### src/rtl/mem_arbiter.sv
// mem_arbiter: shares one memory port between instruction fetch and the
// load/store path. Data has priority; a streak counter bounds how many data
// grants may pass a waiting fetch. A flush drops the in-flight fetch response.
module mem_arbiter #(
  parameter int unsigned MAX_D_STREAK = 4
) (
  input  logic        clk,
  input  logic        rst,
  input  logic        flush,

  input  logic [31:0] imem_addr,
  input  logic [3:0]  imem_rmask,
  output logic [31:0] imem_rdata,
  output logic        imem_resp,

  input  logic [31:0] dmem_addr,
  input  logic [3:0]  dmem_rmask,
  input  logic [3:0]  dmem_wmask,
  input  logic [31:0] dmem_wdata,
  output logic [31:0] dmem_rdata,
  output logic        dmem_resp,

  output logic [31:0] mem_addr,
  output logic [3:0]  mem_rmask,
  output logic [3:0]  mem_wmask,
  output logic [31:0] mem_wdata,
  input  logic [31:0] mem_rdata,
  input  logic        mem_resp
);

  typedef enum logic [1:0] {
    IDLE   = 2'd0,
    I_BUSY = 2'd1,
    D_BUSY = 2'd2
  } state_e;

  localparam logic [3:0] STREAK_MAX = 4'(MAX_D_STREAK);

  state_e      state_q, state_d;
  logic [3:0]  d_streak_q, d_streak_d;
  logic        drop_q, drop_d;
  logic [31:0] mem_addr_q, mem_addr_d;
  logic [3:0]  mem_rmask_q, mem_rmask_d;
  logic [3:0]  mem_wmask_q, mem_wmask_d;
  logic [31:0] mem_wdata_q, mem_wdata_d;

  logic i_req, d_req, streak_full, grant_i, grant_d;

  // Arbitration: data wins unless fetch has already waited out a full streak.
  always_comb begin
    i_req       = (imem_rmask != '0);
    d_req       = ((dmem_rmask | dmem_wmask) != '0);
    streak_full = (d_streak_q == STREAK_MAX);
    grant_d     = (state_q == IDLE) && d_req && !(i_req && streak_full);
    grant_i     = (state_q == IDLE) && i_req && !grant_d;
  end

  // Next-state, memory-port and streak/drop bookkeeping.
  always_comb begin
    state_d     = state_q;
    d_streak_d  = d_streak_q;
    drop_d      = drop_q;
    mem_addr_d  = mem_addr_q;
    mem_rmask_d = mem_rmask_q;
    mem_wmask_d = mem_wmask_q;
    mem_wdata_d = mem_wdata_q;

    case (state_q)
      IDLE: begin
        if (grant_d) begin
          state_d     = D_BUSY;
          mem_addr_d  = dmem_addr;
          mem_rmask_d = dmem_rmask;
          mem_wmask_d = dmem_wmask;
          mem_wdata_d = dmem_wdata;
          if (i_req) begin
            d_streak_d = streak_full ? STREAK_MAX : d_streak_q + 4'd1;
          end else begin
            d_streak_d = '0;
          end
        end else if (grant_i) begin
          state_d     = I_BUSY;
          mem_addr_d  = imem_addr;
          mem_rmask_d = imem_rmask;
          mem_wmask_d = '0;
          mem_wdata_d = '0;
          d_streak_d  = '0;
        end
      end
      I_BUSY: begin
        if (mem_resp) begin
          state_d     = IDLE;
          mem_rmask_d = '0;
          mem_wmask_d = '0;
          drop_d      = 1'b0;
        end else if (flush) begin
          drop_d = 1'b1;
        end
      end
      D_BUSY: begin
        if (mem_resp) begin
          state_d     = IDLE;
          mem_rmask_d = '0;
          mem_wmask_d = '0;
        end
      end
      default: begin
        state_d = IDLE;
      end
    endcase
  end

  // State and registered memory-port outputs.
  always_ff @(posedge clk or negedge rst) begin
    if (!rst) begin
      state_q     <= IDLE;
      d_streak_q  <= '0;
      drop_q      <= 1'b0;
      mem_addr_q  <= '0;
      mem_rmask_q <= '0;
      mem_wmask_q <= '0;
      mem_wdata_q <= '0;
    end else begin
      state_q     <= state_d;
      d_streak_q  <= d_streak_d;
      drop_q      <= drop_d;
      mem_addr_q  <= mem_addr_d;
      mem_rmask_q <= mem_rmask_d;
      mem_wmask_q <= mem_wmask_d;
      mem_wdata_q <= mem_wdata_d;
    end
  end

  // Responses are combinational from mem_resp; a flush coinciding with the
  // fetch response suppresses it just like a flush seen earlier.
  always_comb begin
    dmem_resp  = (state_q == D_BUSY) && mem_resp;
    imem_resp  = (state_q == I_BUSY) && mem_resp && !drop_q && !flush;
    imem_rdata = mem_rdata;
    dmem_rdata = mem_rdata;
    mem_addr   = mem_addr_q;
    mem_rmask  = mem_rmask_q;
    mem_wmask  = mem_wmask_q;
    mem_wdata  = mem_wdata_q;
  end

endmodule
### config.mk
export PLATFORM = ihp-sg13g2
export DESIGN_NAME = mem_arbiter
export DESIGN_NICKNAME = d
export VERILOG_FILES = /design/src/rtl/mem_arbiter.sv
export SDC_FILE = /design/constraint.sdc
export NUM_CORES = 1
export LEC_CHECK = 0
export ABC_AREA = 1
export BUFFER_PORTS_ARGS = -buffer_cell sg13g2_buf_4
export CORE_MARGIN = 22
export CORE_UTILIZATION = 46
export DETAILED_ROUTE_END_ITERATION = 12
export PLACE_DENSITY = 0.83
export SLEW_MARGIN = 20
export SYNTH_ARGS = -nofsm -noshare
export SYNTH_HDL_FRONTEND = slang
export SYNTH_SLANG_ARGS = --single-unit
### constraint.sdc
create_clock -name clk -period 1.2 [get_ports clk]
set_input_delay 0.24 -clock clk [delete_from_list [all_inputs] [get_ports clk]]
set_output_delay 0.24 -clock clk [all_outputs]
set_load 0.02 [all_outputs]
==> results of run 1 <==
[kinds of logic after synthesis]
| kind of cell | Yosys count |
|---|---|
| AND/OR/NAND/NOR | 249 |
| buffers and inverters | 201 |
| flip-flops | 79 |
| AO/OA/AOI/OAI | 45 |
| XOR/XNOR | 2 |
[timing repair]
item,4_1_cts,5_1_grt
setup buffers,1,6
endpoints found under the setup margin,33,45
resized for setup,5,12
hold buffers,0,0
pin swaps,2,4
[per-stage QoR]
stage	setup TNS (ps)	setup WS, ps	area, sq um
2_1_floorplan	0	158	7630
3_3_place_gp	-3500	-97.3	10300
3_5_place_dp	-7680	-186	10300
4_1_cts	-19.3	-19.3	10700
5_1_grt	-131	-98.8	10800
6_report	-25.8	-25.8	10800
[power by group through the flow]
| stage | Combinational, mW | Clock [mW] | Sequential (mW) |
|---|---|---|---|
| final | 5.56 | 1.68 | 5.86 |
| after global routing | 6.07 | 1.80 | 5.95 |
| after CTS | 5.52 | 1.70 | 5.86 |
| after detailed placement | 5.47 | 0 | 5.88 |
| after global placement | 5.32 | 0 | 5.84 |
| after floorplan | 2.19 | 0 | 6.41 |
[placed cells by master (no fill, tap or decap), drive strengths merged]
cell and instances:
buf 273, nand2 161, inv 113, dfrbpq 79, nand3 72, o21ai 41
nor2 13, a21oi 4, xnor2 2, nor4 1, nand4 1, and2 1
[sequential cells by signal, indices dropped and copies added (netlist names)]
| name | count |
|---|---|
| d_streak_q | 4 |
| mem_wdata | 32 |
| mem_addr | 32 |
| mem_wmask | 4 |
| drop_q | 1 |
| mem_rmask | 4 |
| state_q | 2 |
[critical path, stage by stage, from the launching register on]
cell and delay [ps]:
dfrbpq_2 200, inv_4 30, nor2_2 90, inv_2 50
nor4_2 140, buf_4 140
[Yosys cell counts]
library cell,instances
nand2_1,159
inv_1,111
dfrbpq_1,79
buf_1,73
nand3_1,72
o21ai_1,41
nor2_1,12
buf_2,9
a21oi_1,4
buf_8,4
buf_4,3
nand2_2,2
xnor2_1,2
and2_1,1
inv_2,1
nand4_1,1
nor2_2,1
nor4_1,1
[area by class of cell]
type                            instances  share of cell area
Clock buffer                           17              0.0363
Multi-Input combinational cell        296               0.224
Sequential cell                        79               0.358
Clock inverter                          1            0.000504
Timing Repair Buffer                  256               0.323
Inverter                              112              0.0572
[metal layers]
layer	track usage	up-vias	share of wire
Metal1	-	2115	-
Metal2	0.225	1849	0.51
Metal3	0.143	101	0.46
Metal4	0.00499	0	0.031
Metal5	0	-	0
[how the worst max path moves through the flow]
stage	start	to	slack [ps]	cells past startpoint
CTS	state_q[0]	imem_resp	-20	5
global route	state_q[0]	imem_resp	-100	5
detailed placement	dmem_wmask[0]	mem_addr[25]	-190	11
global placement	imem_rmask[0]	mem_wdata[30]	-100	8
floorplan	imem_rmask[0]	d_streak_q[0]	160	9
finish	state_q[0]	imem_resp	-30	5
==> results.txt, run 1 <==
Clock tree synthesis found a total of 79 sinks. The number of warnings reported in the yosys synthesis log is 1. The total die area is 29800 sq um. The post-layout total power came out at 13.1 mW. The master cell of the clock root buffer is buf_4. After detailed placement, the design holds a cell count of 736. The final max-slew violation count was 0. The run finished, with violations left. The port buffer count came out at 185.

The floorplan step set the die height to 173 um. The die boundary width is 173 um. The register bit total from synthesis came out at 79. Data on the critical path arrives at its endpoint at 990 ps. The clock latency on the worst-skew pair came out at 340 ps. The Metal3 wire length is 9320 um. The worst register-to-register path ends at mem_rmask[3]. The highest net fanout along the worst path came out at 4. The routed length on Metal2 is 10200 um. The switching power came out at 4.06 mW. The setup clock skew after layout came out at 6.17 ps. The clock tree from TritonCTS is done. In this run the critical register-to-register path is launched from d_streak_q[0]. Routability-driven placement finished with a final weighted congestion of 0.569. The final reports fail on fanout limit, setup timing. The min-delay analysis places its worst path in the category in -> reg.

Of the total power, registers draw 0.447. The final number of hold-violating endpoints came out at 0. Synthesis handed over a netlist of 576 instances. The flop-to-flop setup slack came out at 90 ps. For hold timing, the worst endpoint is drop_q. The power share of the clock group is 0.128. Synthesis instantiated 18 different standard cells from the library.

After the last flow step, the layout net total stands at 906. STA classifies the critical path startpoint as a flip-flop. For this run the aggregate overflow at the end of global routing stands at 0. The detailed-placement wirelength estimate came out at 17000 um. The well tap count came out at 0. The static leakage is 426 nW. Setup repair after global routing could not meet its margin everywhere.

For the finished layout, the period the worst path requires is 1230 ps. Each instance of the synthesized netlist takes up on average 13.2 sq um. The worst-case clock buffer depth came out at 2. The number of filler instances in the final layout is 772. Summed over all layers, the routed wires come to 20200 um. The largest net degree at the start of global routing is 17. The post-detailed-route via-to-cell ratio came out at 5.34.

The portion of the clock cycle consumed by the worst path in the final layout came out at 1.02. Setup slack on the critical path of the routed design comes to -25.8 ps. The total routing usage reported by global routing came out at 0.0906. The H-tree was split into 4 levels.

The via count of the first global-routing pass is 4177. The mapped netlist covers 7630 sq um. Measured in cells, the most critical reg-to-reg path has a length of 9. The finished layout holds 761 standard cells, fillers aside. The area fraction in compound gates after synthesis is 0.0535. STA classifies the critical path endpoint as a primary output. The total of max-cap violations is 0. The synthesis-to-layout area growth came out at 41.8%. The slew at the pin closest to its max-slew limit came out at 194 ps. The first-pass GRT wire length is 29500 um. The DRC violation total after the first TritonRoute iteration came out at 187. The share of the Yosys chip area taken by registers is 0.507.

The number of antenna diodes in the final layout is 0. In this run, CTS created clock tree buffers numbering 17. The required arrival time at the worst endpoint came out at 960 ps. The largest total area in the synthesized netlist belongs to dfrbpq_1. The share of synthesized area in the top cell type comes to 0.507. For this run, design rule violations remaining after detail routing come to 0. The core region is 16000 sq um.

The total Metal4 wirelength after detailed routing is 626 um. The cell area power density is 1210 nW/um^2. In the final layout, the share of cells above drive strength 1 is 0.335. The sequential cell area came out at 3870 sq um. The area occupied by multi-input gates is 2430 sq um. The xor-xnor portion of the synthesized cell area came out at 0.00381.

The beginning of the worst hold path is mem_resp. The net switching share of the total power came out at 0.310. For this configuration, the core starts out at a cell density of 0.475. The simple logic cell fraction of the synthesized area came out at 0.257.

The worst pin sits at a relative slew slack of 0.923. The floorplan has 33 rows. Synthesis produced a netlist with a net count of 720. The worst hold path passes through 2 cells. The final-layout worst hold slack is 61.6 ps. Setup violations remaining at the end of the flow were counted as 1.

The number of max-fanout violations in the final report came out at 1. Timing would allow up to 0.816 GHz. By area the synthesized netlist is led by dfrbpq_1, nand2_1, nand3_1. The number of routed nets with antenna violations is 0. The classification of the worst setup path is reg -> out.

The top-level port count came out at 282. The mux cell area share after synthesis came out at 0. After detailed routing, the average wire length per cell comes to 26.5 um. For this run, the share of the core covered by cells in the final layout is 0.674. The number of search-and-repair iterations in the first detailed-routing pass came out at 4. The proportion of power drawn by combinational gates is 0.424.

The routed layout has 4065 vias. The CTS clock-pin slew for the worst setup and hold paths came out at 30 ps. The total internal power is 9.05 mW. IR analysis of the VDD net gives a maximum drop of 34.8 mV. The number of antenna violations at the first check in global routing came out at 0. By area, the combinational part of the netlist is dominated by simple AND/OR/NAND/NOR gates.
(Power assumes the default switching activity.)
==> run 2, diff against run 1 <==
Settings changed: ABC_AREA 1 to default, CORE_UTILIZATION 46 to 44, PLACE_DENSITY 0.83 to 0.82.
==> run 2 against run 1 <==
  * The flow still finishes with violations (fanout limit, setup timing)
  * Power up 4.5%
  * Largest power group is now combinational cells
  * Clock-buffer cell count did not move
  * Largest cell class unchanged
  * Maximum frequency increased by 0.40%
  * Sequential cell count is the same
  * Area after synthesis shrank 7.5%
  * Critical path depth unchanged
  * Synthesized cell count is 38% lower
  * Worst setup slack improved by 4.9 ps
  * Die area decreased by 2.5%
  * First-iteration DRC count down 11%
==> results.txt, run 2 <==
Each instance of the synthesized netlist takes up on average 19.8 sq um. The via count of the first global-routing pass is 3311. The global placement routability congestion came out at 0.590. The detailed-placement wirelength estimate came out at 14600 um.

By count the netlist is led by dfrbpq_1, buf_1, mux2_1, inv_1, a22oi_1. The sum of routed wire length over all layers is 17300 um. After technology mapping, the gate count stands at 357. The total routing usage reported by global routing is 0.0804.

The path with the worst hold slack has its endpoint at drop_q. The logic depth of the worst register-to-register path came out at 7. The cell class contributing the biggest share of worst-path delay is simple AND/OR/NAND/NOR gates. The fraction of synthesized cell area taken by the top area cell type came out at 0.549.

The placed cell area is 9610 sq um. The number of search-and-repair iterations in the first detailed-routing pass came out at 4. The CTS clock-pin slew for the worst setup and hold paths is 30 ps. The layout net count is 694. The worst path arrival time is 980 ps.

STA classifies the critical path startpoint as a flip-flop. The count of final setup violators came out at 1. The synthesis-to-layout area growth came out at 46.5%. The kind of end point of the critical path is a primary output. Across all hold checks on the routed design, the worst slack comes to 75.1 ps. The tool flagged a number of max-cap violations equal to 0. The clock tree synthesis step divided the H-tree into 4 levels.

The worst-case clock buffer depth is 2. The library cells used most frequently in the layout, excluding fill and tap cells, are buf_4, dfrbpq_1, mux2_1. The final max-slew violation count was 0. The total die area is 29100 sq um. The post-detailed-route via-to-cell ratio is 5.43.

For the final database, setup skew stands at 7.82 ps. The worst hold path stage count came out at 2. Buffers inserted during clock tree synthesis total 17. The number of filler instances in the final layout came out at 720.

The number of antenna violations at the first check in global routing came out at 0. The final route contains 2983 vias. The sum of negative setup slack is -20.9 ps. The first-pass GRT wire length came out at 25300 um.

The static leakage is 448 nW. TritonCTS built the clock tree. The top-level port count came out at 282. In the synthesized netlist the dominant register cell turns out to be dfrbpq_1. The smallest clock period supported by the final layout is computed as 1220 ps. The post-layout total power is 13.7 mW. The endpoint identified for the worst register-to-register timing path is mem_addr[0]. The cell row count is 33. The sequential cell area came out at 3880 sq um.

Traced cell by cell, the critical path runs through buf_2 > nor2b_2 > nand2_2 > nor3_2 > buf_4. The number of hold-repair buffers added at the cts stage is 0. The utilization after layout is 0.656. The number of routed nets with antenna violations came out at 0. The final number of hold-violating endpoints came out at 0. The path class of the tightest hold or removal check is in -> reg. The clock sink count is 79. The slowest stage of the critical path belongs to the cell dfrbpq_1. The worst-case setup margin in the final layout is -20.9 ps.

The register bit total from synthesis came out at 79. The DRC violation total after the first TritonRoute iteration is 166. The area occupied by multi-input gates came out at 2160 sq um. Together, buffers and inverters on the worst path number 2. The portion of the clock cycle consumed by the worst path in the final layout came out at 1.02. Tracing the worst setup path back leads to its startpoint at state_q[0]. The classification of the worst setup path is reg -> out. The routed length per placed instance came out at 31.6 um. The clock latency on the worst-skew pair came out at 340 ps. The library cell used most frequently in the layout, excluding fill and tap cells, is buf_4. The beginning of the worst hold path is mem_resp. The number of placed cells counting well taps came out at 523. STA puts the critical path data required time at 960 ps.

The setup slack after placement is -217 ps. In this run the critical register-to-register path is launched from d_streak_q[1]. The number of distinct library cell variants in the gate-level netlist after synthesis is 28.

The standard cell core area is 15700 sq um. The flop-to-flop setup slack came out at 0 ps. Setup repair after global routing could not meet its margin everywhere. The number of antenna repair diodes is 0.

The initial utilization of the core area, before any placement, comes to 0.448. The flow ran to the end, but the final reports show violations. For this run, design rule violations remaining after detail routing come to 0. The port buffer count came out at 185. The netlist area before placement is 7050 sq um.

The worst relative slew slack is 0.907. From left edge to right edge, the die measures 171 um. The post-synth net total came out at 501. The post-layout instance count excluding filler cells is 549.

The highest net fanout along the worst path came out at 3. Of the cells placed in the final design, the portion with a size suffix greater than 1 is 0.461. The most frequent cell after synthesis is dfrbpq_1. The cell area power density is 1330 nW/um^2. The well tap count came out at 0. The largest net degree at the start of global routing came out at 17.

The finished cells cover 10300 sq um. The delay of the slowest cell on the worst path is 180 ps. Yosys attributes the largest share of cell area to dfrbpq_1, mux2_1, buf_1. The master cell of the clock root buffer is buf_4. In this run the vertical extent of the chip is 171 um.

The maximum vdd drop came out at 13.6 mV. The slew at the pin closest to its max-slew limit came out at 232 ps. The biggest area consumer among synthesized cells is dfrbpq_1. For this run, the number of Yosys warnings is 1. After global routing the overflow that remains totals 0. The number of max-fanout violations in the final report is 1. The final reports fail on fanout limit, setup timing. The timing-limited maximum frequency is 0.819 GHz.

The part of the Yosys area used for sequential elements came out at 0.549.
## run 2: cell types whose count changed in the layout (fill, tap and decap cells not counted), sizes merged, moves of 4 or more
cell / previous run / this run
o21ai: 41 / 9
a22oi: 0 / 37
a21o: 0 / 5
mux2: 0 / 64
nor2: 13 / 3
nand2: 161 / 10
nor4: 1 / 5
or4: 0 / 4
nand3: 72 / 3
inv: 113 / 43
## run 2: routing by layer
layer   GRT usage  share of wire  routed length, um  up-vias
Metal5          0              0                  0        -
Metal4    0.00141          0.013                233        0
Metal3      0.125           0.43               7470       43
Metal2      0.205           0.56               9620     1329
Metal1          -              -                  -     1611
## run 2: final cells by class
cell class | count | share of cell area
Timing Repair Buffer | 254 | 0.355
Sequential cell | 79 | 0.375
Clock buffer | 17 | 0.0379
Multi-Input combinational cell | 156 | 0.209
Clock inverter | 1 | 0.000527
Inverter | 42 | 0.0221
## run 2: logic make-up (layout without fill, tap and decap cells)
logic type	count (synthesis)	after routing	share of synthesized area
AOI/OAI and AO/OA	55	55	0.0827
muxes	64	64	0.166
and+or+nand+nor	37	37	0.0553
buffers and inverters	122	314	0.147
DFF	79	79	0.549
## run 2: worst max-delay path by stage
stage / cells after the start / end / slack, ps
CTS: 5 / imem_resp / -20
global route: 5 / imem_resp / -100
floorplan: 7 / mem_addr[20] / -60
finish: 5 / imem_resp / -20
global placement: 8 / mem_wdata[12] / -150
detailed placement: 7 / d_streak_q[2] / -220
## run 2: report_power, final
part	internal (mW)	switching [mW]
Clock	1.01	0.665
Sequential	5.38	0.497
Combinational	3.65	2.50
Total	10.0	3.66
## run 2: timing repair
action,CTS,global route
setup endpoints to repair,15,65
setup buffers,4,4
cloned,0,0
pin swaps,3,8
resized for setup,5,24
==> run 3, diff against run 2 <==
--- a/config.mk
+++ b/config.mk
@@ -10,5 +10,5 @@
 export CORE_UTILIZATION = 44
 export DETAILED_ROUTE_END_ITERATION = 12
-export PLACE_DENSITY = 0.82
+export PLACE_DENSITY = 0.79
 export SLEW_MARGIN = 20
 export SYNTH_ARGS = -nofsm -noshare
==> constraint.sdc (replaced) <==
create_clock -name clk -period 1.2 [get_ports clk]
set_input_delay 0.12 -clock clk [delete_from_list [all_inputs] [get_ports clk]]
set_output_delay 0.12 -clock clk [all_outputs]
set_load 0.02 [all_outputs]
==> run 3 against run 2 <==
  * The flow finishes with violations (fanout limit)
  * Sequential power hardly changed
  * Maximum frequency is 7.0% higher
  * Sequential share of layout area shrank 1.5 points
  * Largest power group is now sequential cells
==> results.txt, run 3 (synthesis results as in run 2) <==
The total number of H-tree levels came out at 4. The required arrival time at the worst endpoint is 1410 ps. Overall power consumption after layout is estimated at 13.3 mW. Before CTS, the worst setup slack after placement is -77.5 ps. Of the total power, the share spent switching nets is 0.271. The total stage count of the critical path came out at 7.

The master cell of the clock root buffer is buf_4. The final number of hold-violating endpoints was 0. The slowest stage of the critical path is the dfrbpq_2 cell. In the final layout, the share of cells above drive strength 1 is 0.426. The cell class contributing the biggest share of worst-path delay is simple AND/OR/NAND/NOR gates. The sequential cell area came out at 3870 sq um. By startpoint and endpoint, the worst setup path is classified as reg -> reg. The library cell used most frequently in the layout, excluding fill and tap cells, is buf_4. From synthesis to final layout, the design area changed by 52.4%. Across the run, the number of max-cap violations was 0. The portion of the clock cycle consumed by the worst path in the final layout came out at 0.951. The logic depth of the worst register-to-register path came out at 7. Entering global routing, the biggest net connects 17 pins.

The worst relative slew slack came out at 0.904. The worst path arrival time came out at 1350 ps. The CTS clock-pin slew for the worst setup and hold paths came out at 30 ps. After detailed routing, the average wire length per cell comes to 31.4 um. The final max-slew violation count came out at 0. The detailed-placement wirelength estimate came out at 14500 um. The number of antenna violations at the first check in global routing came to 0.

The worst-case setup margin in the final layout came out at 58.7 ps. The global placement routability congestion came out at 0.606. The checks that failed: fanout limit. For this design the ratio of total power to cell area is 1240 nW/um^2. The kind of launch point of the worst setup path is a flip-flop. The via count of the first global-routing pass came out at 3544. The highest net fanout along the worst path is 8.

Setup repair after global routing could not meet its margin everywhere. The setup clock skew after layout is 2.38 ps. The delay of the slowest cell on the worst path is 200 ps. For the pin with the worst max-slew slack, the measured transition is 241 ps.

0 antenna diodes ended up in the layout. The first-pass GRT wire length is 27100 um. For this block, wires on Metal2 add up to 10100 um. Detailed routing placed a total of 456 um of wire on Metal4. The clock latency on the worst-skew pair is 330 ps. The worst hold path stage count came out at 4. The initial core utilization is 0.448.

The run finished, with violations left. The area occupied by multi-input gates came out at 2160 sq um. At the end of the flow, the number of nets in the layout was 730. The Metal3 wire length is 7850 um.

The kind of end point of the critical path is a flip-flop. The count of final setup violators came out at 0. The clock passes through at most 2 buffers. Cell internal power was estimated by the tool at 9.73 mW. The utilization after layout is 0.682.

For this run, the detailed router's first-pass iteration total came to 4. The vertical extent of the die came out at 171 um. The total die area is 29100 sq um. The critical path goes through nand2b_1 > nor4_2 > nor3_2 > buf_8 > buf_16 > mux2_1 > mux2_1. The cell occurring most often along the worst timing path is mux2_1.

The relative contribution of sequential cells to total power came out at 0.440. Once detail routing completed, the nets flagged for antenna violations numbered 0. The maximum vdd drop is 33.2 mV. The DRC violation total after the first TritonRoute iteration is 220. In the layout the commonest cells are buf_4, dfrbpq_1, mux2_1.

The number of buffers created by CTS came out at 17. The timing-limited maximum frequency came out at 0.876 GHz. The cell row count is 33.

The static leakage is 435 nW. The standard cell core area came out at 15700 sq um. TritonCTS built the clock tree. The final-layout worst hold slack is 74.6 ps. The remaining routing DRC violations is 0. Dividing the detail-routed via count by the number of cells gives 5.57. The global route total overflow came out at 0. The total number of vias came out at 3258. The power share of the clock group came out at 0.125.

Summed over all layers, the routed wires come to 18400 um. The number of filler instances in the final layout is 680. The port buffer count is 185.

The die is 171 um wide. The proportion of power drawn by combinational gates is 0.436. The clock sink count came out at 79. The clock period could shrink to 1140 ps. The well tap count is 0. 282 I/O pins were placed. The number of buffers and inverters on the critical path came out at 2.

The switching power is 3.62 mW. The number of max-fanout violations in the final report is 1. For this run, the total global-route usage over all layers was measured as 0.0855. The tightest min-delay check is of the in -> reg type.
## run 3: cell types whose count changed in the layout (fill, tap and decap cells not counted), moves of 3 or more
cell           previous run  this run
dlygate4sd3_1             0        41
buf_4                   187       197
buf_8                    30        24
buf_1                    37        34
buf_16                    6         1
## run 3: power groups by stage
| stage | logic (mW) | clock network (mW) | registers (mW) |
|---|---|---|---|
| floorplan | 2.78 | 0 | 6.42 |
| global placement | 5.46 | 0 | 5.87 |
| detailed placement | 5.61 | 0 | 5.89 |
| CTS | 5.71 | 1.70 | 5.88 |
| global route | 6.25 | 1.78 | 5.98 |
| finish | 5.81 | 1.66 | 5.87 |
## run 3: stage by stage
stage	TNS (ps)	area, sq um	cells
after floorplan	0	7050	357
after global placement	-2020	9580	523
after detailed placement	-2820	9580	523
after CTS	0	10600	581
after global routing	-93.7	10700	585
final	0	10700	585
## run 3: worst paths after layout
check	startpoint	endpoint	slack [ps]
max in group asynchronous	rst	mem_addr[5]	780
min reg2reg	mem_wmask[1]	mem_wmask[1]	300
min in group asynchronous	rst	mem_wdata[23]	140
max reg2reg	d_streak_q[2]	mem_addr[19]	60
min	imem_rmask[1]	mem_rmask[1]	70
max	d_streak_q[2]	mem_addr[19]	60
## run 3: final cells by class
type | instances | area share
timing repair buffer | 290 | 0.380
clock buffer | 17 | 0.0365
inverter | 42 | 0.0213
multi-input combinational | 156 | 0.201
sequential | 79 | 0.361
clock inverter | 1 | 0.000507
## run 3: what timing repair did
item | 4_1_cts | 5_1_grt
setup buffers | 0 | 3
setup endpoints to repair | 1 | 8
hold endpoints to repair | 39 | 1
resized for setup | 1 | 11
hold buffers | 40 | 1
pin swaps | 0 | 3
## run 3: tightest hold or removal path, stage by stage
cell and delay (ps):
buf_4 60, buf_1 70, a22oi_1 70, o21ai_1 50
## run 3: layer usage
| layer | share of wire | global-route usage |
|---|---|---|
| Metal3 | 0.43 | 0.132 |
| Metal5 | 0 | 0 |
| Metal2 | 0.55 | 0.218 |
| Metal4 | 0.025 | 0.00157 |
